## src/rtl/demux32_1_4_buf_if.sv

```systemverilog
// rtl/demux32_1_4_buf_if.sv - stream and lane signal bundle for the 1:4 buffered demux
// Purpose: groups the input stream, the four output lanes and the occupancy
//          bus so they can be passed to the demux as a single port.
// Signals:
//   in_data/in_sel/in_valid   source word, destination lane, valid
//   in_ready                  selected lane can accept
//   out_data/out_valid        lane k head = out_data[k*W +: W], head valid
//   out_ready                 lane k consumer accepts
//   lane_cnt                  lane k occupancy = lane_cnt[k*CW +: CW]
// Modports: master = source/consumer side, slave = demux side.
interface demux32_1_4_buf_if #(
   parameter int W     = 32,
   parameter int DEPTH = 2
);
   localparam int CW = $clog2(DEPTH) + 1;

   logic [W-1:0]    in_data;
   logic [1:0]      in_sel;
   logic            in_valid;
   logic            in_ready;
   logic [4*W-1:0]  out_data;
   logic [3:0]      out_valid;
   logic [3:0]      out_ready;
   logic [4*CW-1:0] lane_cnt;

   modport master (
      output in_data, in_sel, in_valid, out_ready,
      input  in_ready, out_data, out_valid, lane_cnt
   );

   modport slave (
      input  in_data, in_sel, in_valid, out_ready,
      output in_ready, out_data, out_valid, lane_cnt
   );
endinterface

```

## src/rtl/demux32_1_4_buf.sv

```systemverilog
// rtl/demux32_1_4_buf.sv - one-stream to four-lane demux with a FIFO per lane
// Purpose: routes each accepted input word to the lane named by in_sel. Every
//          lane owns a DEPTH-entry FIFO with its own valid/ready, so a stalled
//          consumer only back-pressures words aimed at its own lane.
// Ports:
//   clk    rising-edge clock
//   rst_n  asynchronous active-low reset, empties every lane
//   flush  synchronous clear of all lanes, wins over push and pop
//   bus    demux32_1_4_buf_if.slave (input stream, four lanes, occupancy)
module demux32_1_4_buf #(
   parameter int W     = 32,
   parameter int DEPTH = 2
) (
   input  logic                 clk,
   input  logic                 rst_n,
   input  logic                 flush,
   demux32_1_4_buf_if.slave     bus
);
   localparam int AW = $clog2(DEPTH);
   localparam int CW = AW + 1;
   localparam logic [CW-1:0] FULL = CW'(DEPTH);

   logic [W-1:0]  mem_q  [4][DEPTH];
   logic [W-1:0]  mem_d  [4][DEPTH];
   logic [AW-1:0] rptr_q [4];
   logic [AW-1:0] rptr_d [4];
   logic [AW-1:0] wptr_q [4];
   logic [AW-1:0] wptr_d [4];
   logic [CW-1:0] cnt_q  [4];
   logic [CW-1:0] cnt_d  [4];
   // Registered head per lane: keeps the last delivered word visible once a
   // lane drains, instead of exposing whatever stale entry rptr lands on.
   logic [W-1:0]  head_q [4];
   logic [W-1:0]  head_d [4];

   logic push_ok;

   // Readiness looks only at the selected lane's stored count, never at
   // out_ready, so a full lane refuses even when it is popping this cycle.
   assign bus.in_ready = (cnt_q[bus.in_sel] != FULL) && !flush;
   assign push_ok      = bus.in_valid && bus.in_ready;

   always_comb begin
      for (int k = 0; k < 4; k++) begin
         logic push_k;
         logic pop_k;
         mem_d[k]  = mem_q[k];
         rptr_d[k] = rptr_q[k];
         wptr_d[k] = wptr_q[k];
         cnt_d[k]  = cnt_q[k];
         push_k    = push_ok && (bus.in_sel == 2'(k));
         pop_k     = (cnt_q[k] != '0) && bus.out_ready[k];
         if (flush) begin
            rptr_d[k] = '0;
            wptr_d[k] = '0;
            cnt_d[k]  = '0;
         end else begin
            if (push_k) begin
               mem_d[k][wptr_q[k]] = bus.in_data;
               wptr_d[k]           = wptr_q[k] + AW'(1);
            end
            if (pop_k) begin
               rptr_d[k] = rptr_q[k] + AW'(1);
            end
            if (push_k && !pop_k) begin
               cnt_d[k] = cnt_q[k] + CW'(1);
            end else if (pop_k && !push_k) begin
               cnt_d[k] = cnt_q[k] - CW'(1);
            end
         end
         // Next head is read from the post-write array so a word pushed into
         // an empty lane appears right after its push edge.
         head_d[k] = (cnt_d[k] != '0) ? mem_d[k][rptr_d[k]] : head_q[k];
      end
   end

   always_ff @(posedge clk or negedge rst_n) begin
      if (!rst_n) begin
         for (int k = 0; k < 4; k++) begin
            for (int e = 0; e < DEPTH; e++) begin
               mem_q[k][e] <= '0;
            end
            rptr_q[k] <= '0;
            wptr_q[k] <= '0;
            cnt_q[k]  <= '0;
            head_q[k] <= '0;
         end
      end else begin
         for (int k = 0; k < 4; k++) begin
            mem_q[k]  <= mem_d[k];
            rptr_q[k] <= rptr_d[k];
            wptr_q[k] <= wptr_d[k];
            cnt_q[k]  <= cnt_d[k];
            head_q[k] <= head_d[k];
         end
      end
   end

   for (genvar g = 0; g < 4; g++) begin : g_lane
      assign bus.out_data[g*W +: W]   = head_q[g];
      assign bus.out_valid[g]         = (cnt_q[g] != '0);
      assign bus.lane_cnt[g*CW +: CW] = cnt_q[g];
   end
endmodule
```

## src/flat_wrapper.sv

```systemverilog
// flat-port wrapper written by rule: the top's interface ports become plain ports
module demux32_1_4_buf_flat 
#(
   parameter int W     = 32,
   parameter int DEPTH = 2
)
  (clk, rst_n, flush, bus_in_data, bus_in_sel, bus_in_valid, bus_out_ready, bus_in_ready, bus_out_data, bus_out_valid, bus_lane_cnt);
  demux32_1_4_buf_if #(.W(W), .DEPTH(DEPTH)) bus_i ();
  input  logic clk;
  input  logic rst_n;
  input  logic flush;
  input wire logic [$bits(bus_i.in_data)-1:0] bus_in_data;
  input wire logic [$bits(bus_i.in_sel)-1:0] bus_in_sel;
  input wire logic [$bits(bus_i.in_valid)-1:0] bus_in_valid;
  input wire logic [$bits(bus_i.out_ready)-1:0] bus_out_ready;
  output wire logic [$bits(bus_i.in_ready)-1:0] bus_in_ready;
  output wire logic [$bits(bus_i.out_data)-1:0] bus_out_data;
  output wire logic [$bits(bus_i.out_valid)-1:0] bus_out_valid;
  output wire logic [$bits(bus_i.lane_cnt)-1:0] bus_lane_cnt;
  assign bus_i.in_data = bus_in_data;
  assign bus_i.in_sel = bus_in_sel;
  assign bus_i.in_valid = bus_in_valid;
  assign bus_i.out_ready = bus_out_ready;
  assign bus_in_ready = bus_i.in_ready;
  assign bus_out_data = bus_i.out_data;
  assign bus_out_valid = bus_i.out_valid;
  assign bus_lane_cnt = bus_i.lane_cnt;
  demux32_1_4_buf #(.W(W), .DEPTH(DEPTH)) u_core (.clk(clk), .rst_n(rst_n), .flush(flush), .bus(bus_i));
endmodule
```

## config.mk

```make
export PLATFORM = asap7
export DESIGN_NAME = demux32_1_4_buf_flat
export DESIGN_NICKNAME = d
export VERILOG_FILES = /design/src/rtl/demux32_1_4_buf_if.sv /design/src/rtl/demux32_1_4_buf.sv /design/src/flat_wrapper.sv
export SDC_FILE = /design/constraint.sdc
export NUM_CORES = 1
export LEC_CHECK = 0
export ABC_AREA = 1
export BUFFER_PORTS_ARGS = -buffer_cell BUFx4_ASAP7_75t_R
export CAP_MARGIN = 10
export CORE_AREA = 0.5 0.5 35.2 35.4
export CORNER = TC
export CTS_CLUSTER_SIZE = 25
export DETAILED_ROUTE_END_ITERATION = 6
export DIE_AREA = 0 0 35.7 35.9
export PLACE_DENSITY = 0.52
export REMOVE_ABC_BUFFERS = 1
export SKIP_CTS_REPAIR_TIMING = 1
export SYNTH_ARGS = -nofsm -noshare
export SYNTH_HDL_FRONTEND = slang
export SYNTH_SLANG_ARGS = --single-unit
```

## constraint.sdc

```tcl
# times in ps, capacitances in fF
create_clock -name clk -period 399 [get_ports clk]
set_input_delay 79.8 -clock clk [delete_from_list [all_inputs] [get_ports clk]]
set_output_delay 79.8 -clock clk [all_outputs]
set_load 3 [all_outputs]
```

---- Word level (Yosys, flattened, before mapping) ----
Index checks and enable logic that the tools add are counted.
word-level totals
  register bits ........................... 400
  input bits .............................. 42
  output and inout bits ................... 141
  logic and storage cells ................. 173
cells by class
  add/sub/neg operators ................... 16
  order comparisons ....................... 13
  eq/ne operators ......................... 4
  mux-type cells .......................... 63
  bitwise operators ....................... 9
  reduce and logical (&&, ||, !) cells .... 44
operators by type and width
  kind                                                                   count
  32-bit 2-to-1 mux                                                      16
  64-bit 2-to-1 mux                                                      8
  64-bit bitwise mux                                                     4
  32-bit demux with 1-bit select                                         4
  2-bit 2-to-1 mux                                                       14
  2-bit nonzero test                                                     12
  1-bit logical AND                                                      22
  2-bit greater-or-equal comparator, second input constant               8
  1-bit 2-to-1 mux                                                       16
  1-bit NOT with 2-bit output                                            8
  1-bit logical NOT                                                      9
  1-bit adder, second input constant                                     8
  2-bit by 1-bit adder with 2-bit output, second input constant          4
  2-bit by 1-bit < comparator with 1-bit output, second input constant   4
  2-bit by 1-bit subtractor with 2-bit output, second input constant     4
  2-bit binary-select mux with 2-bit select                              1
  2-bit equality test, second input constant                             2
  3-bit greater-or-equal comparator, second input constant               1
  2-bit NOT with 3-bit output                                            1
  2-bit by 1-bit equality test with 1-bit output, second input constant  1
  2-bit logical NOT                                                      1
  2-bit inequality test, second input constant                           1

---- Longest topological paths before layout ----
Gate-level depths: netlist of the first run.
  depth in word-level cells ............... 14
  gate-level depth with buffers ........... 16

---- Least setup slack after synthesis of the first run ----
No wires, ideal clock.
  kind .................................... in2reg
  start point ............................. input port bus_in_sel[0]
  end point ............................... register u_core.head_q, in the netlist u_core.bus.out_data[66]
  setup time .............................. 21.9 ps
  arrival time ............................ 359.3 ps
  data required time ...................... 377.1 ps
  path slack .............................. 17.8 ps
  cell stages on the path ................. 16
  buffers on the path ..................... 4
  cell sequence ........................... BUFx6f INVx3 NOR2x1 OAI21x1 NAND2x1 AOI21x1 BUFx6f NAND2x2 NOR2x1 BUFx6f BUFx3 AOI21x1 OAI21x1 NAND2x1 NAND2x1 NAND2x1
between the ends
  word-level cells in the longest chain between the ends .. 14
ends and longest elaborated chain
  what                                                   line                   RTL
  from (decl)                                            flat_wrapper.sv:13     input wire logic [$bits(bus_i.in_sel)-1:0] bus_in_sel;
  2-bit NOT with 3-bit output (not written as such) *    demux32_1_4_buf.sv:40  assign bus.in_ready = (cnt_q[bus.in_sel] != FULL) && !flush;
  2-bit binary-select mux with 2-bit select *            demux32_1_4_buf.sv:40
  2-bit 2-to-1 mux (not written as such) * (2 in a row)  demux32_1_4_buf.sv:40
  2-bit inequality test *                                demux32_1_4_buf.sv:40
  1-bit logical AND *                                    demux32_1_4_buf.sv:40
  named net bus_in_ready                                 flat_wrapper.sv:16     output wire logic [$bits(bus_i.in_ready)-1:0] bus_in_ready;
  1-bit logical AND *                                    demux32_1_4_buf.sv:41  assign push_ok = bus.in_valid && bus.in_ready;
  1-bit logical AND *                                    demux32_1_4_buf.sv:51  push_k = push_ok && (bus.in_sel == 2'(k));
  1-bit logical NOT                                      demux32_1_4_buf.sv:67  end else if (pop_k && !push_k) begin
  1-bit logical AND                                      demux32_1_4_buf.sv:67
  2-bit 2-to-1 mux                                       demux32_1_4_buf.sv:67
  2-bit 2-to-1 mux                                       demux32_1_4_buf.sv:65  if (push_k && !pop_k) begin
  2-bit 2-to-1 mux                                       demux32_1_4_buf.sv:53  if (flush) begin
  2-bit nonzero test                                     demux32_1_4_buf.sv:73  head_d[k] = (cnt_d[k] != '0) ? mem_d[k][rptr_d[k]] : head_q[k];
  to (signal, indexed assignment)                        demux32_1_4_buf.sv:94  head_q[k] <= head_d[k];
  to (decl)                                              demux32_1_4_buf.sv:33  logic [W-1:0] head_q [4];
Mark *: on every way through the listed nets, which the timed path passes. The rest lies on a longest branch. The select of a mux whose other input is x is not followed.
A chain may end at the register's enable or synchronous reset.

---- Final worst setup path of the first run ----
  start point ............................. register u_core.cnt_q, in the netlist u_core.bus.lane_cnt[2]
  end point ............................... register u_core.head_q, in the netlist u_core.bus.out_data[42]
between the ends
  word-level cells in the longest chain between the ends .. 13
ends and longest elaborated chain
  what                                                 line                   RTL
  from (decl)                                          demux32_1_4_buf.sv:29  logic [CW-1:0] cnt_q [4];
  from (signal, indexed assignment)                    demux32_1_4_buf.sv:93  cnt_q[k] <= cnt_d[k];
  2-bit binary-select mux with 2-bit select            demux32_1_4_buf.sv:40
  2-bit 2-to-1 mux (not written as such) (2 in a row)  demux32_1_4_buf.sv:40
  2-bit inequality test                                demux32_1_4_buf.sv:40
  1-bit logical AND                                    demux32_1_4_buf.sv:40
  1-bit logical AND                                    demux32_1_4_buf.sv:41
  1-bit logical AND                                    demux32_1_4_buf.sv:51
  1-bit logical NOT                                    demux32_1_4_buf.sv:67
  1-bit logical AND                                    demux32_1_4_buf.sv:67
  2-bit 2-to-1 mux                                     demux32_1_4_buf.sv:67
  2-bit 2-to-1 mux                                     demux32_1_4_buf.sv:65
  2-bit 2-to-1 mux                                     demux32_1_4_buf.sv:53
  2-bit nonzero test                                   demux32_1_4_buf.sv:73
Several ways; a longest one is shown, not always the timed one. The select of a mux whose other input is x is not followed.

==> results.cfg, run 1 <==
[synth]
synthAdderAreaFrac_pct = 0
yosysWarnings = 1
ys_top_cells_by_area = DFFASRHQNx1 (42%), NAND2x1 (13%), NOR3x1 (11%), OAI21x1 (9.1%), AOI21x1 (8.8%)
syn_area_per_cell_sq_um = 0.1471
yosys.area.top_type = DFFASRHQNx1
async_flop_share_pct = 100.0
synth.cell_area_sq_um = 358.0
yosysMostFrequentCell = NAND2x1
synth_cell_types = 24
ys_top_cells_by_count = NAND2x1 (521), DFFASRHQNx1 (400), OAI21x1 (278)
netlist_instances = 2433
yosysSeqAreaShare_pct = 42.36
yosys.area_share.simple_pct = 29.35
synthXorXnorAreaFrac_pct = 0
synth_ff_type = DFFASRHQNx1
netlist.area_leader.share_pct = 42.36
synth_compound_area_share_pct = 21.11
ys_ff_latch = 400
synth_comb_area_leader = simple AND/OR/NAND/NOR gates

[grt]
grt_overflow = 0
track_usage_pct = 8.760
grt_max_degree = 73
grt_pass1_wl_microns = 13730
grt_pass1_vias = 21248

[floorplan]
initial_core_util_pct = 29.69
dieArea_sq_um = 1282
core-area_sq_um = 1206
row_count = 129
die_h_microns = 35.90
die-width_microns = 35.70
ios = 183

[final_layout]
syn2layout_area_growth_pct = 19.07
layoutNonFillerInstCount = 3446
num-fill-cells = 5740
finalNetCount = 3147
layout-drive-gt1-share_pct = 20.27
n_antenna_cell = 0
stdcell_area_sq_um = 426.2

[routing]
routed-wl-m3_microns = 4519
wl_m2_microns = 4079
drc = 0
vias = 24225
drt_iter0_markers = 339
avgViaCountPerCell = 7.030
wirelength_microns = 9384
wire_per_inst_microns = 2.723
wl_m4_microns = 653
ant_nets = 0
drt_first_pass_iters = 3

[cts]
clk_latency_ps = 99
ctsRootBufferMaster = BUFx8
htreeDepth = 1
cts_inserted_buffers = 25
max-clock-path-buffers = 3
cts_tree = built
clkTransAtPathRegs_ps = 20
cts_sinks = 400

[placement]
dpl.cell_count = 3395
place_hpwl_microns = 6653
place_congestion = 0.5503
io_buffers = 182
placed_area_sq_um = 414.8

[sta]
slew_violations = 0
skew_ps = 11.63
worstMarginPinSlew_ps = 230.9
rsz0062_at_grt = yes
whs_ps = 15.21
max_freq_ghz = 2.621
period_minus_slack_ps = 381.5
finalHoldViolCount = 0
final.period_utilization_pct = 95.61
relSlewSlack_pct = 27.83
setup_viol = 0

[critical_path]
crit_required_ps = 474
endpoint_kind = flop
cpMaxStageDelayCell = DFFASRHQNx1
crit_path_frequent_cell = NAND2x1
crit_path_max_incr_delay_ps = 68
critPathBufInv = 4
cp-startpoint = u_core.bus.lane_cnt[2]$_DFF_PN0_
reg2regPathDepth = 14
crit_chain = INVx2 > NAND2x1 > AOI21x1 > NOR2x1 > AOI21x1 > BUFx6f > NAND3x2 > BUFx6f > BUFx12f > NOR3x1 > OAI21x1 > NAND2x1 > NAND2x1 > NAND2x1
cpLargestDelayFamily = simple AND/OR/NAND/NOR gates
reg2reg_from = u_core.bus.lane_cnt[2]$_DFF_PN0_
reg2reg_slack_ps = 18
r2r-end = u_core.bus.out_data[42]$_DFFE_PN0P_
worst_setup_path_start_kind = flop
worstPathArrival_ps = 456
path_max_fanout = 19
critPathKind = reg2reg

[min_path]
min_to = u_core.mem_q[58]$_DFF_PN0_
hold_depth = 2
hold_class = in2reg
hold_path.startpoint = bus_in_data[26]

[run_status]
status = finished, final reports clean

[power]
powerDensity_nw_per_um2 = 9452
irDropWorstVdd_v = 0.003259
leakage_nw = 307.6

[job]
drv_cap = 0
[how the worst max path moves through the flow]
stage                     slack (ps)                              endpoint  cells after the start
after global routing              -2  u_core.bus.out_data[110]$_DFFE_PN0P_                     14
after global placement           -22  u_core.bus.out_data[116]$_DFFE_PN0P_                     15
after CTS                         -5                          bus_in_ready                      7
final                             18   u_core.bus.out_data[42]$_DFFE_PN0P_                     14
after detailed placement         -23  u_core.bus.out_data[124]$_DFFE_PN0P_                     15
after floorplan                 -748          u_core.wptr_q[0]$_DFFE_PN0P_                      3
[where the power goes]
part | internal (mW) | switching [mW] | leakage, nW | total (mW)
clock | 0.510 | 0.451 | 15.5 | 0.961
combinational | 0.667 | 0.839 | 221 | 1.51
sequential | 1.44 | 0.119 | 70.6 | 1.56
total | 2.62 | 1.41 | 308 | 4.03
[flip-flops by register name (all words and copies together), names as in the netlist]
name and count:
u_core.bus.lane_cnt 8, u_core.bus.out_data 128, u_core.mem_q 256, u_core.rptr_q 4, u_core.wptr_q 4
[cells in the final DEF (no fill, tap or decap), types with 9 or more instances in the layout]
cell,count
AOI21x1,271
BUFx10,13
BUFx16f,22
BUFx3,129
DFFASRHQNx1,400
INVx3,10
BUFx4,180
BUFx6f,98
TIEHIx1,400
NAND2x1,521
INVx2,9
AO21x1,132
OAI21x1,278
NOR3x1,255
AND2x2,9
INVx1,181
OR2x2,128
NOR2x1,40
[layer usage]
| layer | track usage [%] | share of wire [%] | up-vias |
|---|---|---|---|
| M1 | - | - | 8830 |
| M2 | 22.89 | 43 | 14268 |
| M3 | 17.28 | 48 | 1016 |
| M4 | 1.717 | 7.0 | 111 |
| M5 | 0.7912 | 1.4 | 0 |
| M6 | 0 | 0 | 0 |
| M7 | 0 | 0 | - |
[metrics by stage]
stage | setup slack (ps) | power (mW) | setup TNS, ps | util (%)
floorplan | -748.0 | 2.636 | -258867 | -
global placement | -22.18 | 3.101 | -2677 | 34.41
detailed placement | -23.46 | 3.105 | -2798 | 34.41
CTS | -4.746 | 4.063 | -4.746 | 35.26
global route | -1.983 | 4.177 | -7.439 | 35.36
finish | 17.52 | 4.029 | 0 | 35.36
[cell type report]
| cell class | instances | area, sq um | area share (%) |
|---|---|---|---|
| multi-input combinational | 1656 | 180.8 | 42.41 |
| sequential | 400 | 151.6 | 35.57 |
| timing repair buffer | 427 | 47.87 | 11.23 |
| tie | 400 | 17.50 | 4.105 |
| clock buffer | 37 | 9.623 | 2.258 |
| tap | 323 | 9.419 | 2.210 |
| inverter | 195 | 8.806 | 2.066 |
| clock inverter | 8 | 0.6269 | 0.1471 |
[cells by family after synthesis]
group	count (synthesis)
other	1
buffers and inverters	376
AOI/OAI and AO/OA	681
DFF	400
and+or+nand+nor	975
[worst reg2reg max path: cells and delay by family, from the launching register on]
kind	cells	stage delay (ps)
buf+inv	4	107
flops	1	68
compound gates	3	58
simple gates	7	123
No activity file was read; power rests on OpenSTA's default activity.
==> run 2, diff against run 1 <==
ABC_AREA = not set   (was 1)
CORE_AREA = 0.5 0.5 33.3 33.5   (was 0.5 0.5 35.2 35.4)
CTS_BUF_LIST = BUFx8_ASAP7_75t_R   (was not set)
DIE_AREA = 0 0 33.8 34   (was 0 0 35.7 35.9)
REMOVE_ABC_BUFFERS = not set   (was 1)
==> results.cfg, run 2 <==
[critical_path]
endpoint_kind = output pin
r2r-end = u_core.bus.out_data[17]$_DFFE_PN0P_
critPathKind = reg2out
worstPathArrival_ps = 303
reg2reg_from = u_core.bus.lane_cnt[0]$_DFF_PN0_
path_max_fanout = 4
cp-startpoint = u_core.bus.lane_cnt[0]$_DFF_PN0_
reg2regPathDepth = 8
crit_required_ps = 319
reg2reg_slack_ps = 27
worst_setup_path_start_kind = flop

[routing]
wl_m4_microns = 901
routed-wl-m3_microns = 4364
drt_first_pass_iters = 4
wirelength_microns = 8972
ant_nets = 0
wl_m2_microns = 3514
avgViaCountPerCell = 7.875
vias = 24002
drt_iter0_markers = 562
drc = 0
wire_per_inst_microns = 2.944

[power]
p_int_mw = 2.725
comb_power_share_pct = 35.4
switching_power_mw = 1.255
irDropWorstVdd_v = 0.004756
p_seq_share_pct = 38.6
p_sw_share_pct = 31.52
power_mw = 3.980
clockPowerShare_pct = 26.0
leakage_nw = 262.9
powerDensity_nw_per_um2 = 10720

[placement]
io_buffers = 182
place_hpwl_microns = 5911
place_congestion = 0.5533

[grt]
grt_pass1_vias = 21072
grt_max_degree = 120
track_usage_pct = 9.141
grt_overflow = 0
grt_pass1_wl_microns = 13040

[cts]
max-clock-path-buffers = 3
cts_inserted_buffers = 53
cts_sinks = 400
ctsRootBufferMaster = BUFx8
cts_tree = built
clkTransAtPathRegs_ps = 15
htreeDepth = 2
clk_latency_ps = 92

[floorplan]
row_count = 122
dieArea_sq_um = 1149
die-width_microns = 33.80
die_h_microns = 34
ios = 183
initial_core_util_pct = 29.65
core-area_sq_um = 1078

[sta]
period_minus_slack_ps = 382.9
whs_ps = 5.155
worstMarginPinSlew_ps = 264.2
max_freq_ghz = 2.611
setup_viol = 0
relSlewSlack_pct = 17.45
rsz0062_at_grt = no
finalHoldViolCount = 0
final.period_utilization_pct = 95.97
skew_ps = 5.963
slew_violations = 0

[synth]
yosysSeqAreaShare_pct = 47.45
async_flop_share_pct = 100.0
ys_top_cells_by_area = DFFASRHQNx1 (47%), OA21x2 (12%), AO21x1 (6.9%), INVx1 (5.4%), OA211x2 (4.9%)
yosysMostFrequentCell = DFFASRHQNx1
ys_top_cells_by_count = DFFASRHQNx1 (400), INVx1 (392), OA21x2 (387)
ys_ff_latch = 400
synth_ff_type = DFFASRHQNx1
yosysWarnings = 1
synth_cell_types = 35
syn_area_per_cell_sq_um = 0.1457
netlist_instances = 2194
netlist.area_leader.share_pct = 47.45
yosys.area.top_type = DFFASRHQNx1
synth.cell_area_sq_um = 319.6

[final_layout]
regMostFlops = u_core.mem_q
final_util_pct = 34.46
final_common_cell = INVx1
largest_register_ffs = 256
final_cell_mix = INVx1 (409), DFFASRHQNx1 (400), TIEHIx1 (400)
finalNetCount = 2747
syn2layout_area_growth_pct = 16.23
n_antenna_cell = 0
layout-drive-gt1-share_pct = 35.05

[job]
drv_cap = 0

[run_status]
status = finished, final reports clean

[min_path]
hold_class = in2async
## run 2: cell types whose count changed after synthesis, moves of 122 or more
cell     previous run  this run
NAND2x1           521        30
OA211x2             0       134
OAI21x1           278        39
OA21x2              0       387
AOI21x1           271        74
OR2x2             128         3
NOR3x1            256         0
BUFx2              76       198
INVx1             190       392
## run 2: routing by layer
| layer | global-route usage [%] | share of wire, % |
|---|---|---|
| M6 | 0 | 0 |
| M5 | 1.508 | 2.1 |
| M7 | 0 | 0 |
| M4 | 2.284 | 10 |
| M2 | 22.43 | 39 |
| M3 | 18.38 | 49 |
## run 2: critical path, cell delays in order (launching register included)
cell	delay [ps]
DFFASRHQNx1	75
INVx2	16
OR3x1	29
OA211x2	42
OA21x2	29
BUFx4f	21
## run 2: cell type report
class / instances / area (sq um)
Fill cell: 4995 / 706.5
Sequential cell: 400 / 151.6
Multi-Input combinational cell: 1167 / 132.9
Timing Repair Buffer: 284 / 29.82
Inverter: 399 / 17.63
Tie cell: 400 / 17.50
Clock buffer: 68 / 11.90
Tap cell: 306 / 8.923
Clock inverter: 24 / 1.196
## run 2: how the worst max path moves through the flow
stage,endpoint,slack (ps),cells past startpoint
final,bus_in_ready,16,5
after detailed placement,u_core.bus.out_data[119]$_DFFE_PN0P_,25,9
after global routing,bus_in_ready,3,5
after floorplan,u_core.bus.out_data[21]$_DFFE_PN0P_,62,9
after global placement,u_core.bus.out_data[124]$_DFFE_PN0P_,23,9
after CTS,bus_in_ready,-41,5
## run 2: power by group through the flow
stage | Clock (mW) | Sequential [mW] | Combinational [mW]
floorplan | 0 | 1.53 | 1.04
global placement | 0 | 1.56 | 1.40
detailed placement | 0 | 1.56 | 1.41
CTS | 1.05 | 1.54 | 1.42
global route | 1.09 | 1.55 | 1.48
finish | 1.03 | 1.54 | 1.41
## run 2: logic make-up (layout without fill, tap and decap cells)
kind of cell / after synthesis / count (layout) / share of synthesized area [%]
AND/OR/NAND/NOR: 108 / 108 / 3.221
flip-flops: 400 / 400 / 47.45
XOR/XNOR: 4 / 4 / 0.2007
buffers and inverters: 626 / 775 / 10.96
AO/OA/AOI/OAI: 1055 / 1055 / 38.15
other: 1 / 400 / 0.01369
## run 2: stage by stage
stage                     TNS (ps)  area, sq um  setup slack, ps  std cells
after floorplan                  0        337.0            62.00       2593
after global placement           0        356.9            23.36       2940
after detailed placement         0        356.9            24.70       2940
after CTS                   -40.89        370.0           -40.89       3032
after global routing             0        371.4            3.481       3048
final                            0        371.4            16.07       3048
==> run 3, diff against run 2 <==
CORE_AREA = 0.5 0.5 28.9 29.1   (was 0.5 0.5 33.3 33.5)
DIE_AREA = 0 0 29.4 29.6   (was 0 0 33.8 34)
PLACE_DENSITY = 0.64   (was 0.52)
==> results.cfg, run 3 (same netlist as run 2, synthesis figures left out) <==
[run_status]
status = finished, final reports clean

[grt]
grt_pass1_wl_microns = 12320
grt_overflow = 0
track_usage_pct = 11.29
grt_pass1_vias = 21157
grt_max_degree = 115

[final_layout]
regMostFlops = u_core.mem_q
syn2layout_area_growth_pct = 14.85
layout-drive-gt1-share_pct = 34.39
n_antenna_cell = 0
final_util_pct = 45.67
stdcell_area_sq_um = 367.0
finalNetCount = 2723
largest_register_ffs = 256
final_common_cell = INVx1
final_cell_mix = INVx1 (412), DFFASRHQNx1 (400), TIEHIx1 (400)
layoutNonFillerInstCount = 2982

[cts]
clkTransAtPathRegs_ps = 15
ctsRootBufferMaster = BUFx8
cts_inserted_buffers = 50
max-clock-path-buffers = 3
cts_sinks = 400
cts_tree = built
htreeDepth = 2
clk_latency_ps = 91

[floorplan]
row_count = 105
core-area_sq_um = 803.7
initial_core_util_pct = 39.76
die-width_microns = 29.40
ios = 183
dieArea_sq_um = 870.2
die_h_microns = 29.60

[placement]
place_congestion = 0.5697
placed_area_sq_um = 353.1
dpl.cell_count = 2876
io_buffers = 182
place_ws_ps = 21.45
place_hpwl_microns = 5324

[critical_path]
endpoint_kind = flop
reg2regPathDepth = 8
critPathKind = reg2reg
worstPathArrival_ps = 461
crit_required_ps = 479
path_max_fanout = 67
worst_setup_path_start_kind = flop

[sta]
final.period_utilization_pct = 95.48
skew_ps = 8.081
relSlewSlack_pct = 32.93
period_minus_slack_ps = 381.0
finalHoldViolCount = 0
worst_slack_ps = 18.02
rsz0062_at_grt = no
setup_viol = 0
slew_violations = 0
max_freq_ghz = 2.625
worstMarginPinSlew_ps = 214.6
whs_ps = 9.925
fin_tns_setup_ps = 0

[routing]
wirelength_microns = 8271
wire_per_inst_microns = 2.774
ant_nets = 0
avgViaCountPerCell = 8.036
drt_iter0_markers = 754
vias = 23962
drt_first_pass_iters = 4
drc = 0

[power]
irDropWorstVdd_v = 0.003218
power_mw = 3.924
powerDensity_nw_per_um2 = 10690
leakage_nw = 256.4

[min_path]
hold_class = in2async

[job]
drv_cap = 0
-- run 3: cell count changes in the layout (fill, tap and decap cells not counted), sizes merged --
cell,delta
BUF,-26
INV,+3
-- run 3: cell type report --
cell class	count	area, sq um
repair buffers	263	27.38
tie cells	400	17.50
well taps	263	7.669
flip-flops and latches	400	151.6
clock buffers	63	11.02
multi-input cells	1167	132.9
clock inverters	27	1.312
inverters	399	17.66
fillers	3986	436.7
-- run 3: where the power goes --
group | switching, mW | internal [mW]
sequential | 0.130 | 1.41
clock | 0.440 | 0.545
combinational | 0.673 | 0.727
-- run 3: per-layer routing --
| metal | wire length [microns] | vias to the layer above | global-route usage (%) |
|---|---|---|---|
| M7 | 0 | - | 0 |
| M6 | 2 | 0 | 0 |
| M5 | 236 | 2 | 2.185 |
| M4 | 1037 | 256 | 2.965 |
| M3 | 3989 | 1951 | 22.57 |
| M2 | 3005 | 13647 | 27.61 |
| M1 | - | 8106 | - |
-- run 3: path summary, 6_finish.rpt --
| path | from | endpoint | slack (ps) |
|---|---|---|---|
| worst max-delay path | u_core.bus.lane_cnt[1]$_DFF_PN0_ | u_core.bus.out_data[6]$_DFFE_PN0P_ | 18 |
| worst min-delay path | rst_n | u_core.bus.out_data[65]$_DFFE_PN0P_ | 10 |
| worst max register to register | u_core.bus.lane_cnt[1]$_DFF_PN0_ | u_core.bus.out_data[6]$_DFFE_PN0P_ | 18 |
| worst min register to register | u_core.mem_q[247]$_DFF_PN0_ | u_core.mem_q[247]$_DFF_PN0_ | 70 |
| max in group asynchronous | rst_n | u_core.mem_q[181]$_DFF_PN0_ | 270 |
| min in group clk | flush | u_core.bus.lane_cnt[6]$_DFF_PN0_ | 31 |
-- run 3: worst max-delay path, cell delays in order, from the launching register on --
cell and delay, ps:
DFFASRHQNx1 81, BUFx3 33, INVx3 13, NAND2x1 10
AND4x1 25, BUFx6f 31, OA211x2 77, AO221x1 35
OA21x2 26
